`config.mk`:
```
export PLATFORM = asap7
export DESIGN_NAME = ma_stage
export DESIGN_NICKNAME = d
export VERILOG_FILES = /design/src/rtl/simple_risc_pkg.sv /design/src/rtl/ma_timeout_ctr.sv /design/src/rtl/ma_stage.sv
export SDC_FILE = /design/constraint.sdc
export NUM_CORES = 1
export LEC_CHECK = 0
export ABC_AREA = 1
export BUFFER_PORTS_ARGS = -buffer_cell BUFx2_ASAP7_75t_R
export CORE_MARGIN = 2.5
export CORE_UTILIZATION = 47
export CORNER = WC
export DETAILED_ROUTE_END_ITERATION = 10
export GPL_ROUTABILITY_DRIVEN = 0
export PLACE_DENSITY = 0.79
export SETUP_SLACK_MARGIN = 2.0
export SKIP_LAST_GASP = 1
export SYNTH_ARGS = -nofsm -noshare
export SYNTH_HDL_FRONTEND = slang
export SYNTH_SLANG_ARGS = --single-unit
```
`constraint.sdc`:
```
# times in ps, capacitances in fF
create_clock -name Clk -period 780 [get_ports Clk]
set_clock_uncertainty 15 [all_clocks]
set_input_delay 78 -clock Clk [delete_from_list [all_inputs] [get_ports Clk]]
set_output_delay 78 -clock Clk [all_outputs]
set_load 0.5 [all_outputs]
```
`src/rtl/simple_risc_pkg.sv`:
```
// Shared definitions for the simple RISC pipeline: memory-access FSM encoding,
// timeout default, word-alignment mask and the captured-instruction payload.
package simple_risc_pkg;

  localparam int unsigned XLEN                = 32;
  localparam int unsigned REG_IDX_W           = 4;
  localparam int unsigned TMO_CNT_W           = 8;
  localparam int unsigned MEM_TIMEOUT_DEFAULT = 255;

  // Low address bits that must be zero for a word access
  localparam logic [XLEN-1:0] WORD_ALIGN_MASK = 32'h0000_0003;

  typedef enum logic [1:0] {
    MA_IDLE   = 2'd0,
    MA_ACCESS = 2'd1,
    MA_ERROR  = 2'd2
  } ma_state_e;

  // Instruction fields held by the memory-access stage
  typedef struct packed {
    logic                 is_ld;
    logic                 is_st;
    logic                 is_wb;
    logic                 is_call;
    logic [REG_IDX_W-1:0] rd;
    logic [XLEN-1:0]      alu;
    logic [XLEN-1:0]      op2;
    logic [XLEN-1:0]      pc;
  } ma_instr_t;

  function automatic logic is_word_aligned(input logic [XLEN-1:0] addr);
    return (addr & WORD_ALIGN_MASK) == '0;
  endfunction

endpackage

```
`src/rtl/ma_timeout_ctr.sv`:
```
// Memory-wait timeout counter.
// Ports: Clk, reset_n (async active-low), clear (zero count), enable (count one
// unanswered cycle), limit (timeout in cycles), expired (this enabled cycle
// brings the count to limit).
module ma_timeout_ctr
  import simple_risc_pkg::*;
#(
  parameter int unsigned CNT_W = TMO_CNT_W
) (
  input  logic             Clk,
  input  logic             reset_n,
  input  logic             clear,
  input  logic             enable,
  input  logic [CNT_W-1:0] limit,
  output logic             expired
);

  localparam int unsigned EXT_W = CNT_W + 1;

  logic [CNT_W-1:0] count_q;

  // Wait-cycle count
  always_ff @(posedge Clk or negedge reset_n) begin
    if (!reset_n) begin
      count_q <= '0;
    end else if (clear) begin
      count_q <= '0;
    end else if (enable) begin
      count_q <= count_q + CNT_W'(1);
    end
  end

  // Evaluated one bit wider so the increment can never wrap in the compare
  assign expired = enable && ((EXT_W'(count_q) + EXT_W'(1)) >= EXT_W'(limit));

endmodule

```
`src/rtl/ma_stage.sv`:
```
// Memory-access pipeline stage: passes ALU results through with one cycle of
// latency, runs one load/store at a time against a req/ack memory port, aborts
// on misalignment or timeout into a sticky error state.
// Ports: Clk, reset_n (async assert, synchronised release); upstream
// instruction fields + stall; memory req/we/addr/wdata/rdata/ack; downstream
// registered valid_out/isWb/isCall/isLd/Rd/aluResult/ldResult/pc_current/mem_err.
// mem_* and stall are combinational.
module ma_stage
  import simple_risc_pkg::*;
#(
  parameter int unsigned MEM_TIMEOUT = MEM_TIMEOUT_DEFAULT
) (
  input  logic                 Clk,
  input  logic                 reset_n,
  input  logic                 valid_in,
  input  logic                 isLd_in,
  input  logic                 isSt,
  input  logic                 isWb_in,
  input  logic                 isCall_in,
  input  logic [REG_IDX_W-1:0] Rd_in,
  input  logic [XLEN-1:0]      aluResult_in,
  input  logic [XLEN-1:0]      op2,
  input  logic [XLEN-1:0]      pc_in,
  output logic                 stall,
  output logic                 mem_req,
  output logic                 mem_we,
  output logic [XLEN-1:0]      mem_addr,
  output logic [XLEN-1:0]      mem_wdata,
  input  logic [XLEN-1:0]      mem_rdata,
  input  logic                 mem_ack,
  output logic                 valid_out,
  output logic                 isWb,
  output logic                 isCall,
  output logic                 isLd,
  output logic [REG_IDX_W-1:0] Rd,
  output logic [XLEN-1:0]      aluResult,
  output logic [XLEN-1:0]      ldResult,
  output logic [XLEN-1:0]      pc_current,
  output logic                 mem_err
);

  logic [1:0]      rst_sync_q;
  logic            rst_n_sync;
  ma_state_e       state_q, state_d;
  ma_instr_t       instr_q, instr_in;
  logic            mem_op, aligned;
  logic            ctr_clear, ctr_en, tmo_expired;
  logic            valid_q, wb_q, err_q;
  logic [XLEN-1:0] ld_q;

  // Reset asserts immediately, releases two clocks later
  always_ff @(posedge Clk or negedge reset_n) begin
    if (!reset_n) rst_sync_q <= 2'b00;
    else          rst_sync_q <= {rst_sync_q[0], 1'b1};
  end
  assign rst_n_sync = rst_sync_q[1];

  // Decode; a load with isSt also set stays a load
  assign instr_in = '{is_ld:   isLd_in,
                      is_st:   isSt & ~isLd_in,
                      is_wb:   isWb_in,
                      is_call: isCall_in,
                      rd:      Rd_in,
                      alu:     aluResult_in,
                      op2:     op2,
                      pc:      pc_in};
  assign mem_op  = isLd_in | isSt;
  assign aligned = is_word_aligned(aluResult_in);

  ma_timeout_ctr #(.CNT_W(TMO_CNT_W)) u_tmo (
    .Clk     (Clk),
    .reset_n (rst_n_sync),
    .clear   (ctr_clear),
    .enable  (ctr_en),
    .limit   (TMO_CNT_W'(MEM_TIMEOUT)),
    .expired (tmo_expired)
  );

  // State register
  always_ff @(posedge Clk or negedge rst_n_sync) begin
    if (!rst_n_sync) state_q <= MA_IDLE;
    else             state_q <= state_d;
  end

  // Next state
  always_comb begin
    state_d = state_q;
    unique case (state_q)
      MA_IDLE: begin
        if (valid_in && mem_op) begin
          if (!aligned)      state_d = MA_ERROR;
          else if (!mem_ack) state_d = MA_ACCESS;
        end
      end
      MA_ACCESS: begin
        if (mem_ack)          state_d = MA_IDLE;
        else if (tmo_expired) state_d = MA_ERROR;
      end
      MA_ERROR: state_d = MA_ERROR;
      default:  state_d = MA_IDLE;
    endcase
  end

  // Memory port, stall and counter control; all forced low while in reset
  always_comb begin
    stall     = 1'b0;
    mem_req   = 1'b0;
    mem_we    = 1'b0;
    mem_addr  = '0;
    mem_wdata = '0;
    ctr_clear = 1'b0;
    ctr_en    = 1'b0;
    if (rst_n_sync) begin
      unique case (state_q)
        MA_IDLE: begin
          ctr_clear = 1'b1;
          if (valid_in && mem_op) begin
            if (aligned) begin
              mem_req   = 1'b1;
              mem_we    = instr_in.is_st;
              mem_addr  = aluResult_in;
              mem_wdata = op2;
              stall     = ~mem_ack;
            end else begin
              stall = 1'b1;
            end
          end
        end
        MA_ACCESS: begin
          mem_req   = 1'b1;
          mem_we    = instr_q.is_st;
          mem_addr  = instr_q.alu;
          mem_wdata = instr_q.op2;
          stall     = ~mem_ack;
          ctr_en    = ~mem_ack;
        end
        MA_ERROR: stall = 1'b1;
        default:  stall = 1'b0;
      endcase
    end
  end

  // Downstream registers; valid_out and isWb are single-cycle pulses
  always_ff @(posedge Clk or negedge rst_n_sync) begin
    if (!rst_n_sync) begin
      instr_q <= '0;
      valid_q <= 1'b0;
      wb_q    <= 1'b0;
      err_q   <= 1'b0;
      ld_q    <= '0;
    end else begin
      valid_q <= 1'b0;
      wb_q    <= 1'b0;
      unique case (state_q)
        MA_IDLE: begin
          if (valid_in) begin
            instr_q <= instr_in;
            if (!mem_op) begin
              valid_q <= 1'b1;
              wb_q    <= isWb_in;
            end else if (!aligned) begin
              valid_q <= 1'b1;
              err_q   <= 1'b1;
            end else if (mem_ack) begin
              valid_q <= 1'b1;
              wb_q    <= isWb_in;
              if (isLd_in) ld_q <= mem_rdata;
            end
          end
        end
        MA_ACCESS: begin
          if (mem_ack) begin
            valid_q <= 1'b1;
            wb_q    <= instr_q.is_wb;
            if (instr_q.is_ld) ld_q <= mem_rdata;
          end else if (tmo_expired) begin
            valid_q <= 1'b1;
            err_q   <= 1'b1;
          end
        end
        default: ;
      endcase
    end
  end

  assign valid_out  = valid_q;
  assign isWb       = wb_q;
  assign isCall     = instr_q.is_call;
  assign isLd       = instr_q.is_ld;
  assign Rd         = instr_q.rd;
  assign aluResult  = instr_q.alu;
  assign pc_current = instr_q.pc;
  assign ldResult   = ld_q;
  assign mem_err    = err_q;

endmodule

```
`asap7_excerpts/config.mk`:
```
# Some lines of asap7/config.mk
# The design's config.mk overrides what is set with ?=.
export DONT_USE_CELLS          = *x1p*_ASAP7* *xp*_ASAP7*
export DONT_USE_CELLS          += SDF* ICG*
export PLACE_DENSITY ?= 0.60
export MIN_ROUTING_LAYER       ?= M2
export MIN_CLK_ROUTING_LAYER   ?= M4
export MAX_ROUTING_LAYER       ?= M7
```
`asap7_excerpts/tech.lef`:
```
# Some lines of asap7/lef/asap7_tech_1x_201209.lef
LAYER M1
  TYPE ROUTING ;
  DIRECTION VERTICAL ;
  PITCH 0.036 ;
  WIDTH 0.018 ;
END M1
LAYER M2
  TYPE ROUTING ;
  DIRECTION HORIZONTAL ;
  WIDTH 0.018 ;
  PITCH 0.045 0.036 ;
END M2
LAYER M3
  TYPE ROUTING ;
  DIRECTION VERTICAL ;
  PITCH 0.036 ;
  WIDTH 0.018 ;
END M3
LAYER M4
  TYPE ROUTING ;
  DIRECTION HORIZONTAL ;
  PITCH 0.048 ;
  WIDTH 0.024 ;
END M4
LAYER M5
  TYPE ROUTING ;
  DIRECTION VERTICAL ;
  PITCH 0.048 ;
  WIDTH 0.024 ;
END M5
LAYER M6
  TYPE ROUTING ;
  DIRECTION HORIZONTAL ;
  PITCH 0.064 ;
  WIDTH 0.032 ;
END M6
LAYER M7
  TYPE ROUTING ;
  DIRECTION VERTICAL ;
  PITCH 0.064 ;
  WIDTH 0.032 ;
  TYPE ROUTING ;
  DIRECTION VERTICAL ;
END M7
# Some lines of asap7/lef/asap7sc7p5t_28_R_1x_220121a.lef
SITE asap7sc7p5t
  CLASS CORE ;
  SIZE 0.054 BY 0.270 ;
END asap7sc7p5t
```
`asap7_excerpts/setRC.tcl`:
```
# Some lines of asap7/setRC.tcl
# kohm/um and fF/um, for estimates until the routed wires are extracted.
set_layer_rc -layer M2 -resistance 4.62311E-02 -capacitance 1.84542E-01
set_layer_rc -layer M3 -resistance 3.63251E-02 -capacitance 1.53955E-01
set_layer_rc -layer M4 -resistance 2.03083E-02 -capacitance 1.89434E-01
set_layer_rc -layer M5 -resistance 1.93005E-02 -capacitance 1.71593E-01
set_layer_rc -layer M6 -resistance 1.18619E-02 -capacitance 1.76146E-01
set_layer_rc -layer M7 -resistance 1.25311E-02 -capacitance 1.47030E-01
set_wire_rc -signal -resistance 3.23151E-02 -capacitance 1.73323E-01
set_wire_rc -clock -resistance 5.13971E-02 -capacitance 1.44549E-01
```
`asap7_excerpts/cells.lib`:
```
/* Excerpt of the cell library that the flow read, with its values unchanged. Cells: for some kinds
   of gate, the type with the most instances after synthesis (run 1). It also covers part of the
   worst setup path after synthesis (run 1). Delay tables are given for some arcs of that path, cut
   to the rows and columns near its slews and loads. Units and nominal conditions, the same in each
   file, are given once. Other cells, attributes and tables are omitted. */
/* asap7/lib/NLDM/asap7sc7p5t_INVBUF_RVT_SS_nldm_220122.lib.gz */
library (asap7sc7p5t_INVBUF_RVT_SS_nldm_211120) {
  delay_model : table_lookup;
  capacitive_load_unit (1,ff);
  leakage_power_unit : "1pW";
  time_unit : "1ps";
  voltage_unit : "1V";
  nom_temperature : 100;
  nom_voltage : 0.63;
  operating_conditions (PVT_0P63V_100C) {
    process : 1;
    temperature : 100;
    voltage : 0.63;
  }
  lu_table_template (delay_template_7x7_x1) {
    variable_1 : input_net_transition;
    variable_2 : total_output_net_capacitance;
  }
  cell (BUFx2_ASAP7_75t_R) {
    area : 0.0729;
    pin (Y) {
      direction : output;
      function : "A";
      timing () {
        related_pin : "A";
        timing_sense : positive_unate;
        timing_type : combinational;
        cell_fall (delay_template_7x7_x1) {
          index_1 ("20, 40, 80");
          index_2 ("5.76, 11.52, 23.04");
          values ( \
            "45.5072, 60.0092, 88.1342", \
            "52.5143, 66.8659, 94.9252", \
            "64.2226, 78.8034, 106.827" \
          );
        }
      }
    }
    pin (A) {
      direction : input;
      capacitance : 0.5065;
    }
  }
  cell (INVx1_ASAP7_75t_R) {
    area : 0.04374;
    leakage_power () {
      value : 707.158;
    }
    pin (Y) {
      direction : output;
      function : "!A";
    }
    pin (A) {
      direction : input;
      capacitance : 0.578766;
    }
  }
  cell (INVx2_ASAP7_75t_R) {
    area : 0.05832;
    pin (Y) {
      direction : output;
      function : "!A";
      timing () {
        related_pin : "A";
        timing_sense : negative_unate;
        timing_type : combinational;
        cell_fall (delay_template_7x7_x1) {
          index_1 ("40, 80");
          index_2 ("2.88, 5.76, 11.52, 23.04");
          values ( \
            "22.8326, 31.5101, 45.5291, 73.4547", \
            "31.2309, 43.3065, 60.842, 88.9141" \
          );
        }
      }
    }
    pin (A) {
      direction : input;
      capacitance : 1.10936;
    }
  }
}
/* asap7/lib/NLDM/asap7sc7p5t_SEQ_RVT_SS_nldm_220123.lib */
library (asap7sc7p5t_SEQ_RVT_SS_nldm_220123) {
  cell (DFFASRHQNx1_ASAP7_75t_R) {
    area : 0.37908;
    leakage_power () {
      value : 4004.39;
    }
    pin (QN) {
      direction : output;
      function : "IQN";
    }
    pin (CLK) {
      direction : input;
      capacitance : 0.433982;
    }
    pin (D) {
      direction : input;
      capacitance : 0.527811;
    }
    pin (RESETN) {
      direction : input;
      capacitance : 0.704025;
    }
    pin (SETN) {
      direction : input;
      capacitance : 1.02641;
    }
    ff (IQN,IQNN) {
      clear : "!SETN";
      clocked_on : "CLK";
      next_state : "!D";
      preset : "!RESETN";
    }
  }
}
/* asap7/lib/NLDM/asap7sc7p5t_SIMPLE_RVT_SS_nldm_211120.lib.gz */
library (asap7sc7p5t_SIMPLE_RVT_SS_nldm_211120) {
  lu_table_template (delay_template_7x7_x1) {
    variable_1 : input_net_transition;
    variable_2 : total_output_net_capacitance;
  }
  cell (AND3x4_ASAP7_75t_R) {
    area : 0.20412;
    pin (Y) {
      direction : output;
      function : "(A * B * C)";
      timing () {
        related_pin : "B";
        timing_sense : positive_unate;
        timing_type : combinational;
        cell_rise (delay_template_7x7_x1) {
          index_1 ("160, 320");
          index_2 ("2.88, 5.76, 11.52");
          values ( \
            "69.4889, 76.3755, 87.7265", \
            "85.3764, 92.832, 104.691" \
          );
        }
      }
    }
    pin (A) {
      direction : input;
      capacitance : 0.929651;
    }
    pin (B) {
      direction : input;
      capacitance : 0.88764;
    }
    pin (C) {
      direction : input;
      capacitance : 0.919501;
    }
  }
  cell (NAND2x1_ASAP7_75t_R) {
    area : 0.08748;
    pin (Y) {
      direction : output;
      function : "(!A) + (!B)";
      timing () {
        related_pin : "A";
        timing_sense : negative_unate;
        timing_type : combinational;
        cell_rise (delay_template_7x7_x1) {
          index_1 ("40, 80");
          index_2 ("0.72, 1.44");
          values ( \
            "27.0473, 32.5429", \
            "36.5192, 44.0199" \
          );
        }
      }
    }
    pin (A) {
      direction : input;
      capacitance : 0.924899;
    }
    pin (B) {
      direction : input;
      capacitance : 0.924444;
    }
  }
  cell (NOR2x1_ASAP7_75t_R) {
    area : 0.08748;
    leakage_power () {
      value : 1352.53;
    }
    pin (Y) {
      direction : output;
      function : "(!A * !B)";
    }
    pin (A) {
      direction : input;
      capacitance : 0.940205;
    }
    pin (B) {
      direction : input;
      capacitance : 0.955654;
    }
  }
}
```
---- Use of the excerpt's cells after synthesis (run 1) ----
cells by type
  library cell                   number  total area (um^2)
  INVx1                          194     8.486
  DFFASRHQNx1                    151     57.241
  NOR2x1                         135     11.810
  BUFx2                          95      6.926
  NAND2x1                        15      1.312
  INVx2                          3       0.175
  AND3x4                         1       0.204
  types not in the excerpt (23)  276     31.230
  total                          870     117.384

---- Cell delays on the worst setup path before layout (run 1) ----
Ideal clock, no wire load.
launch
  path kind ............................... flip-flop to output port
  launch clock arrival .................... 0.0 ps
arcs
  library cell  arc      edges       input transition (ps)  output load (fF)  arc delay (ps)
  DFFASRHQNx1   CLK->QN  rise->fall  0.0                    2.56              98.9
  INVx2         A->Y     fall->rise  56.7                   107.81            368.8
  AND3x4        B->Y     rise->rise  764.8                  3.55              131.6
  INVx2         A->Y     rise->fall  46.7                   6.41              35.1
  BUFx2         A->Y     fall->fall  40.2                   11.00             65.6
  NAND2x1       A->Y     fall->rise  60.8                   0.50              30.0
end of the path
  arrival time ............................ 730.1 ps
  data required time ...................... 687.0 ps
  slack ................................... -43.1 ps

==> run_results.csv, run 1 <==
group,metric,value,unit
logic_synthesis,yosysUniqueCellTypes,30,
drt,drtIter0Drc,251,
pwr,p_sw,322,uW
clock_network,cts_buffers,17,
logic_synthesis,yosys_warnings,1,
pwr,vdd_drop_max,2.45,mV
floorplan,core_area,242,sq um
clock_network,clock_path_buffers,2,
drt,drt-total-wl,3410,microns
pwr,internal_power,553,uW
clock_network,cts.htree.levels,4,
sta,finalCriticalPeriod,738,ps
finish,area_growth,43.2,%
finish,instances_no_fill,1654,
setup_path,cp.required,687,ps
sta,max_freq,1.35,GHz
finish,diodes,0,
drt,post_drt_wl_per_cell,2.06,microns
sta,worst_slack,41.7,ps
drt,vias,9908,
clock_network,post_cts_resized,0,
logic_synthesis,yosysSeqAreaShare,48.8,%
finish,nNetsFinal,1667,
logic_synthesis,synth_area,117,sq um
sta,fin_tns_setup,0,ps
sta,hold_violations,0,
clock_network,root_buffer,"BUFx4",
sta,setup_viol,0,
sta,fin_crit_sh,94.7,%
clock_network,cts_tree,"built",
floorplan,start_util,48.5,%
place,place_hpwl,2460,microns
pwr,p_sw_share,36.7,%
clock_network,clk_pin_slew,26,ps
floorplan,dieArea,433,sq um
sta,rsz0062_at_grt,"false",
setup_path,path_cells,"NAND2x2, NOR2x1, INVx1, OR3x1, BUFx5, OAI22x1, BUFx2",
clock_network,ctsHoldBuffers,276,
logic_synthesis,synth-seq-cells,151,
floorplan,fp.dieW,20.8,microns
setup_path,cp_max_fo,32,
place,dp.cells,1345,
setup_path,slowest_delay,134,ps
pwr,clock_power_share,18.5,%
pwr,power_frac_comb,39.4,%
clock_network,worstSkewPairLatency,125,ps
finish,final_common_cell,"BUFx2",
setup_path,cpMaxStageDelayCell,"DFFASRHQNx1",
floorplan,rows,57,
grt,grtUsageTotal,9.27,%
clock_network,clkSinkCount,151,
sta,relSlewSlack,20.8,%
setup_path,endpoint_kind,"output pin",
pwr,pwr-share-seq,42.1,%
logic_synthesis,syn_inst,870,
setup_path,crit_type,"flip-flop to output pin",
logic_synthesis,syn_area_per_cell,0.135,sq um
grt,grt_pass1_wl,5150,microns
sta,worst_pin_slew,253,ps
status,status,"completed",
drt,via_per_inst,5.99,
flow_run,maxCapViolCount,0,
setup_path,critPathArrivalTime,645,ps
drt,drt-pass1-iter-count,4,
sta,hold_ws,17.8,ps
sta,finalMaxSlewViolations,0,
hold_path,hp-class,"primary input to flip-flop",
clock_network,cts_setup_buffers,0,
floorplan,io_pins,312,
finish,drive_above_1_share,42.9,%
place,port_buffers,311,
grt,grt_pass1_vias,9453,
pwr,power_density,5220,mW/mm^2
setup_path,cp-start-kind,"flip-flop",
drt,drt_drc_violations_left,0,
grt,grt_max_degree,89,
grt,gr-total-overflow,0,
drt,ant_nets,0,
place,pre_cts_slack,183,ps
pwr,leakage,1.74,uW
floorplan,die_y,20.8,microns
finish,final_cell_mix,"BUFx2, INVx1, TIEHIx1",
## synthesized netlist by cell type
library cell,instances,share of area (%)
INVx1,194,7.2
BUFx6f,4,0.50
AND3x4,1,0.17
AO21x1,111,8.3
AO32x1,3,0.30
OAI21x1,4,0.40
NOR2x1,135,10
AND3x1,7,0.52
NAND2x1,15,1.1
AOI21x1,36,3.6
AND5x1,1,0.099
AOI211x1,1,0.15
OA211x2,2,0.20
NAND2x2,4,0.50
OAI22x1,64,7.9
AND2x2,2,0.15
TIEHIx1,1,0.037
NOR2x2,10,1.2
OA21x2,3,0.26
BUFx12f,3,0.67
INVx2,3,0.15
INVx4,1,0.075
BUFx3,12,0.89
AND3x2,1,0.087
BUFx2,95,5.9
OR3x1,1,0.075
NOR3x1,3,0.41
NAND3x1,1,0.14
DFFASRHQNx1,151,49
AO22x1,1,0.11
## sequential cells by signal (all words and copies together), names as in the netlist, 2 cells and up
register,cells
ldResult,32
aluResult,32
state_q,2
Rd,4
rst_sync_q,2
u_tmo.count_q,8
instr_q,34
pc_current,32
## path summary, 6_finish.rpt
path | depth (start not counted) | endpoint | slack [ps] | from
worst max register to register | 8 | ldResult[12]$_DFFE_PN0P_ | 182 | state_q[0]$_DFFE_PN0P_
worst min-delay path | 5 | ldResult[26]$_DFFE_PN0P_ | 18 | mem_rdata[26]
max in group asynchronous | 2 | instr_q[53]$_DFFE_PN0P_ | 408 | rst_sync_q[1]$_DFF_PN0_
min in group asynchronous | 5 | rst_sync_q[0]$_DFF_PN0_ | 19 | reset_n
worst max-delay path | 7 | mem_wdata[19] | 42 | state_q[0]$_DFFE_PN0P_
worst min register to register | 1 | rst_sync_q[1]$_DFF_PN0_ | 55 | rst_sync_q[0]$_DFF_PN0_
## routing by layer
metal  vias to the layer above  GRT usage, %  wire (microns)
M6                           0             0               0
M7                           -             0               0
M5                           0          3.48             204
M2                        5166          17.5            1040
M1                        3786             -               -
M3                         759          18.9            1640
M4                         197          5.55             522
## worst max-delay path: cells and delay by family, from the launching register on
| kind | cells | cell delay [ps] |
|---|---|---|
| AO/OA/AOI/OAI | 1 | 34 |
| flip-flops | 1 | 134 |
| AND/OR/NAND/NOR | 3 | 161 |
| buffers and inverters | 3 | 167 |
## final cells by class
type	count	area [sq um]
fill	1103	73.8
multi-input combinational	406	42.0
inverter	198	8.84
timing repair buffer	601	44.2
sequential	151	57.2
clock buffer	17	3.37
tap	114	3.32
clock inverter	15	2.43
tie	152	6.65
## through the flow
step / cell area [sq um] / power (uW) / utilization (%)
6_report: 168 / 877 / 69.5
5_1_grt: 168 / 910 / 69.5
4_1_cts: 168 / 875 / 69.5
3_5_place_dp: 142 / 695 / 58.7
3_3_place_gp: 142 / 690 / 58.7
2_1_floorplan: 124 / 619 / -
## cell families (layout without fill, tap and decap cells)
| kind of cell | after synthesis | after routing | share of synthesized area (%) |
|---|---|---|---|
| compound gates | 225 | 225 | 21.2 |
| buf+inv | 312 | 831 | 15.4 |
| flops | 151 | 151 | 48.8 |
| other cells | 1 | 152 | 0.0373 |
| simple gates | 181 | 181 | 14.6 |
## power by group through the flow
| stage | sequential [uW] | clock, uW | combinational [uW] |
|---|---|---|---|
| floorplan | 360 | 0 | 259 |
| global placement | 370 | 0 | 320 |
| detailed placement | 371 | 0 | 324 |
| CTS | 368 | 164 | 344 |
| global route | 374 | 169 | 366 |
| finish | 369 | 162 | 346 |
Power figures use the tool's default switching activity.
==> run 2: changes to the inputs <==
--- a/config.mk
+++ b/config.mk
@@ -8,11 +8,10 @@
 export ABC_AREA = 1
 export BUFFER_PORTS_ARGS = -buffer_cell BUFx2_ASAP7_75t_R
 export CORE_MARGIN = 2.5
-export CORE_UTILIZATION = 47
+export CORE_UTILIZATION = 35
 export CORNER = WC
 export DETAILED_ROUTE_END_ITERATION = 10
 export GPL_ROUTABILITY_DRIVEN = 0
-export PLACE_DENSITY = 0.79
 export SETUP_SLACK_MARGIN = 2.0
 export SKIP_LAST_GASP = 1
 export SYNTH_ARGS = -nofsm -noshare
==> run 2 against run 1 <==
Against the previous run: total power is essentially flat; combinational power is essentially flat; first-iteration DRC count shrank 22%; critical path depth grew 1; fmax grew 0.78%; critical path type unchanged; sequential power is essentially flat; sequential share of layout area shrank 0.18 points; clock-buffer cell count grew 8; register-to-register slack gained 60 ps; routed wire length shrank 0.85%.
==> run_results.csv, run 2 (synthesis gave the netlist of run 1 again) <==
group,metric,value,unit
finish,utilization,51.2,%
finish,largest_register,"instr_q",
pwr,leakage,1.76,uW
clock_network,worstSkewPairLatency,125,ps
drt,drtIter0Drc,196,
grt,grt_pass1_wl,5130,microns
setup_path,cp_max_fo,39,
clock_network,clock_path_buffers,2,
floorplan,rows,67,
drt,drt_drc_violations_left,0,
setup_path,endpoint_kind,"output pin",
sta,hold_violations,0,
drt,post_drt_wl_per_cell,2.01,microns
drt,drt-pass1-iter-count,3,
clock_network,cts_tree,"built",
clock_network,cts_buffers,17,
floorplan,fp.dieW,23.3,microns
drt,via_per_inst,5.75,
setup_path,cpMaxStageDelayCell,"DFFASRHQNx1",
grt,gr-total-overflow,0,
pwr,power_density,5190,mW/mm^2
grt,grtUsageTotal,7.48,%
sta,worst_pin_slew,223,ps
setup_path,crit_type,"flip-flop to output pin",
sta,max_freq,1.37,GHz
sta,finalMaxSlewViolations,0,
drt,drt-total-wl,3380,microns
setup_path,path_cells,"NAND2x2, NOR2x1, INVx1, OR3x1, BUFx6f, BUFx24, OAI22x1, BUFx2",
finish,final_cell_area,169,sq um
sta,fin_crit_sh,93.9,%
finish,multiInputGateArea,42.0,sq um
finish,diodes,0,
finish,nNetsFinal,1670,
clock_network,post_cts_resized,0,
place,dp.cells,1367,
floorplan,io_pins,312,
setup_path,cp-start-kind,"flip-flop",
clock_network,root_buffer,"BUFx4",
place,postPlaceCellArea,143,sq um
sta,fin_tns_setup,0,ps
drt,vias,9643,
place,place_hpwl,2550,microns
place,port_buffers,311,
sta,relSlewSlack,30.3,%
sta,rsz0062_at_grt,"false",
setup_path,critPathArrivalTime,640,ps
finish,instances_no_fill,1677,
clock_network,cts.htree.levels,4,
hold_path,hp-class,"primary input to asynchronous set/reset pin",
status,status,"completed",
flow_run,maxCapViolCount,0,
clock_network,clk_pin_slew,26,ps
grt,grt_max_degree,75,
pwr,vdd_drop_max,1.64,mV
grt,grt_pass1_vias,9343,
finish,area_growth,43.9,%
finish,seq_area,57.2,sq um
finish,drive_above_1_share,43.0,%
sta,finalCriticalPeriod,733,ps
floorplan,dieArea,543,sq um
setup_path,slowest_delay,136,ps
clock_network,clkSinkCount,151,
finish,final_cell_mix,"BUFx2, INVx1, TIEHIx1",
finish,final_common_cell,"BUFx2",
floorplan,core_area,330,sq um
drt,ant_nets,0,
sta,setup_viol,0,
finish,largest_register_ffs,34,
floorplan,die_y,23.3,microns
floorplan,start_util,35.6,%
finish,fill_cells,1688,
setup_path,cp.required,687,ps
run 2: cell count changes in the layout (fill, tap and decap cells not counted), moves of 2 or more:
cell,before,now
INVx3,2,0
BUFx6f,2,5
BUFx5,5,1
INVx8,2,0
BUFx10,16,20
BUFx2,593,598
CKINVDCx5p33,3,1
INVx4,5,7
INVx6,4,2
run 2: final timing paths:
check                                        start                         to  slack (ps)  cells after the start
setup / recovery            state_q[0]$_DFFE_PN0P_              mem_wdata[31]          47                      8
hold / removal                             reset_n    rst_sync_q[0]$_DFF_PN0_          14                      5
setup reg to reg            state_q[0]$_DFFE_PN0P_  aluResult[27]$_DFFE_PN0P_         243                      4
hold reg to reg            rst_sync_q[0]$_DFF_PN0_    rst_sync_q[1]$_DFF_PN0_          55                      1
max in group asynchronous  rst_sync_q[1]$_DFF_PN0_  aluResult[27]$_DFFE_PN0P_         292                      3
min in group Clk                              isSt   instr_q[102]$_DFFE_PN0P_          18                      4
run 2: where the power goes:
group / total [uW] / switching (uW) / internal (uW)
Combinational: 343 / 163 / 179
Clock: 168 / 70.5 / 97.5
Sequential: 366 / 72.1 / 294
Total: 877 / 306 / 570
run 2: repair_timing:
action                     CTS  global route
setup endpoints to repair    0             0
setup buffers                0             0
hold endpoints to repair   139             0
hold buffers               277             0
run 2: critical path: cells and delay by family, from the launching register on:
kind | cells | cell delay, ps
buffers and inverters | 4 | 187
flip-flops | 1 | 136
AND/OR/NAND/NOR | 3 | 120
AO/OA/AOI/OAI | 1 | 29
run 2: area by class of cell:
cell class / count / share of cell area [%]
Clock buffer: 25 / 2.71
Clock inverter: 7 / 0.518
Inverter: 198 / 5.23
Multi-Input combinational cell: 406 / 24.9
Sequential cell: 151 / 33.9
Tap cell: 134 / 2.31
Tie cell: 152 / 3.94
Timing Repair Buffer: 604 / 26.5
run 2: metrics by stage:
stage | power, uW | hold WS [ps] | setup slack, ps
6_report | 877 | 13.8 | 47.4
5_1_grt | 918 | 6.38 | 31.4
4_1_cts | 885 | 8.87 | 40.5
3_5_place_dp | 697 | 56.1 | 181
3_3_place_gp | 694 | 52.5 | 186
2_1_floorplan | 619 | 34.8 | 93.4
run 2: per-layer routing:
metal	vias up	global-route usage [%]	wire, microns
M1	3792	-	-
M3	568	15.0	1590
M7	-	0	0
M5	0	3.37	245
M6	0	0	0
M2	5089	14.5	1130
M4	194	3.86	412
==> run 3: changes to the inputs <==
--- a/config.mk
+++ b/config.mk
@@ -12,6 +12,7 @@
 export CORNER = WC
 export DETAILED_ROUTE_END_ITERATION = 10
 export GPL_ROUTABILITY_DRIVEN = 0
+export PLACE_DENSITY = 0.69
 export SETUP_SLACK_MARGIN = 2.0
 export SKIP_LAST_GASP = 1
 export SYNTH_ARGS = -nofsm -noshare
==> run 3 against run 2 <==
Against the previous run: first-iteration DRC count up 35%; clock power down 7%; via count up 2.2%; non-clock buffer count up 1; final area down 0.57%; clock-buffer cell count down 2; utilization down 0.29 points; register-to-register slack worse by 25 ps; die area unchanged; critical path depth down 2; total power down 1.1%; routed wire length up 1.5%; critical endpoint is now mem_addr[14].
==> run_results.csv, run 3 (synthesis gave the netlist of run 1 again) <==
group,metric,value,unit
setup_path,endpoint_kind,"output pin",
floorplan,rows,67,
sta,max_freq,1.39,GHz
flow_run,maxCapViolCount,0,
finish,instances_no_fill,1678,
drt,drt-total-wl,3430,microns
drt,drt-pass1-iter-count,3,
place,dp.cells,1369,
pwr,power_density,5170,mW/mm^2
setup_path,ff2ff_path_depth,8,
status,status,"completed",
place,port_buffers,311,
clock_network,worstSkewPairLatency,125,ps
finish,nNetsFinal,1671,
finish,final_common_cell,"BUFx2",
sta,finalMaxSlewViolations,0,
setup_path,crit_type,"flip-flop to output pin",
clock_network,clkSinkCount,151,
floorplan,fp.dieW,23.3,microns
drt,drtIter0Drc,264,
finish,final_cell_mix,"BUFx2, INVx1, TIEHIx1",
grt,grt_pass1_wl,5160,microns
clock_network,cts_tree,"built",
setup_path,r2r-end,"ldResult[24]$_DFFE_PN0P_",
grt,grtUsageTotal,7.53,%
sta,rsz0062_at_grt,"false",
finish,largest_register_ffs,34,
setup_path,regToRegStartpoint,"state_q[0]$_DFFE_PN0P_",
finish,utilization,50.9,%
clock_network,cts_buffers,17,
pwr,leakage,1.74,uW
setup_path,endpoint,"mem_addr[14]",
grt,grt_pass1_vias,9445,
setup_path,critPathArrivalTime,629,ps
drt,vias,9854,
drt,ant_nets,0,
floorplan,start_util,35.6,%
finish,drive_above_1_share,43.0,%
setup_path,cp.required,687,ps
floorplan,core_area,330,sq um
sta,setup_viol,0,
grt,gr-total-overflow,0,
sta,fin_crit_sh,92.5,%
clock_network,post_cts_resized,0,
sta,hold_violations,0,
drt,via_per_inst,5.87,
drt,post_drt_wl_per_cell,2.04,microns
sta,finalCriticalPeriod,722,ps
clock_network,cts.htree.levels,4,
grt,grt_max_degree,79,
place,place_hpwl,2570,microns
hold_path,hp-class,"primary input to asynchronous set/reset pin",
clock_network,root_buffer,"BUFx4",
sta,relSlewSlack,18.5,%
setup_path,worst-r2r-setup-slack,218,ps
finish,largest_register,"instr_q",
setup_path,startpoint,"rst_sync_q[1]$_DFF_PN0_",
clock_network,clk_pin_slew,25,ps
floorplan,io_pins,312,
setup_path,cp_max_fo,51,
clock_network,clock_path_buffers,2,
sta,worst_pin_slew,261,ps
finish,area_growth,43.1,%
finish,diodes,0,
pwr,vdd_drop_max,1.67,mV
floorplan,dieArea,543,sq um
floorplan,die_y,23.3,microns
sta,fin_tns_setup,0,ps
setup_path,cp-start-kind,"flip-flop",
drt,drt_drc_violations_left,0,
==> run 3: critical path, stage by stage, from the launching register on <==
cell and delay, ps:
DFFASRHQNx1 120, INVx6 65, AND3x4 74, INVx4 58, BUFx2 96, OAI22x1 33
BUFx2 37
==> run 3: where the power goes <==
group | switching [uW] | leakage, uW | internal, uW | total, uW
clock | 71.3 | 0.0926 | 84.7 | 156
combinational | 164 | 1.28 | 178 | 344
sequential | 73.6 | 0.362 | 294 | 368
==> run 3: cell type report <==
cell class	instances	area, sq um
fillers	1638	162
flip-flops and latches	151	57.2
repair buffers	605	44.5
multi-input cells	406	42.0
inverters	198	8.84
tie cells	152	6.65
clock buffers	23	3.94
well taps	134	3.91
clock inverters	9	0.846
==> run 3: layer usage <==
metal,track usage (%),wire [microns]
M2,14.0,1080
M3,15.7,1670
M4,3.89,429
M5,3.22,246
M6,0,0
M7,0,0
==> run 3: per-stage QoR <==
stage	setup slack, ps	area [sq um]	total power, uW	hold slack [ps]
after global placement	200	143	693	52.8
final	58.5	168	868	13.1
after floorplan	93.4	124	619	34.8
after global routing	28.7	168	906	3.65
after CTS	52.2	168	874	7.45
after detailed placement	193	143	697	55.1
==> run 3: worst min-delay path by stage <==
stage	end	slack [ps]	depth (start not counted)
floorplan	rst_sync_q[0]$_DFF_PN0_	35	0
global placement	rst_sync_q[1]$_DFF_PN0_	53	1
detailed placement	rst_sync_q[1]$_DFF_PN0_	55	1
CTS	rst_sync_q[1]$_DFF_PN0_	7	5
global route	rst_sync_q[1]$_DFF_PN0_	4	5
finish	rst_sync_q[1]$_DFF_PN0_	13	5
==> run 3: what timing repair did <==
item | CTS | global route
endpoints found under the hold margin | 139 | 0
hold buffers | 277 | 0
setup buffers | 0 | 0
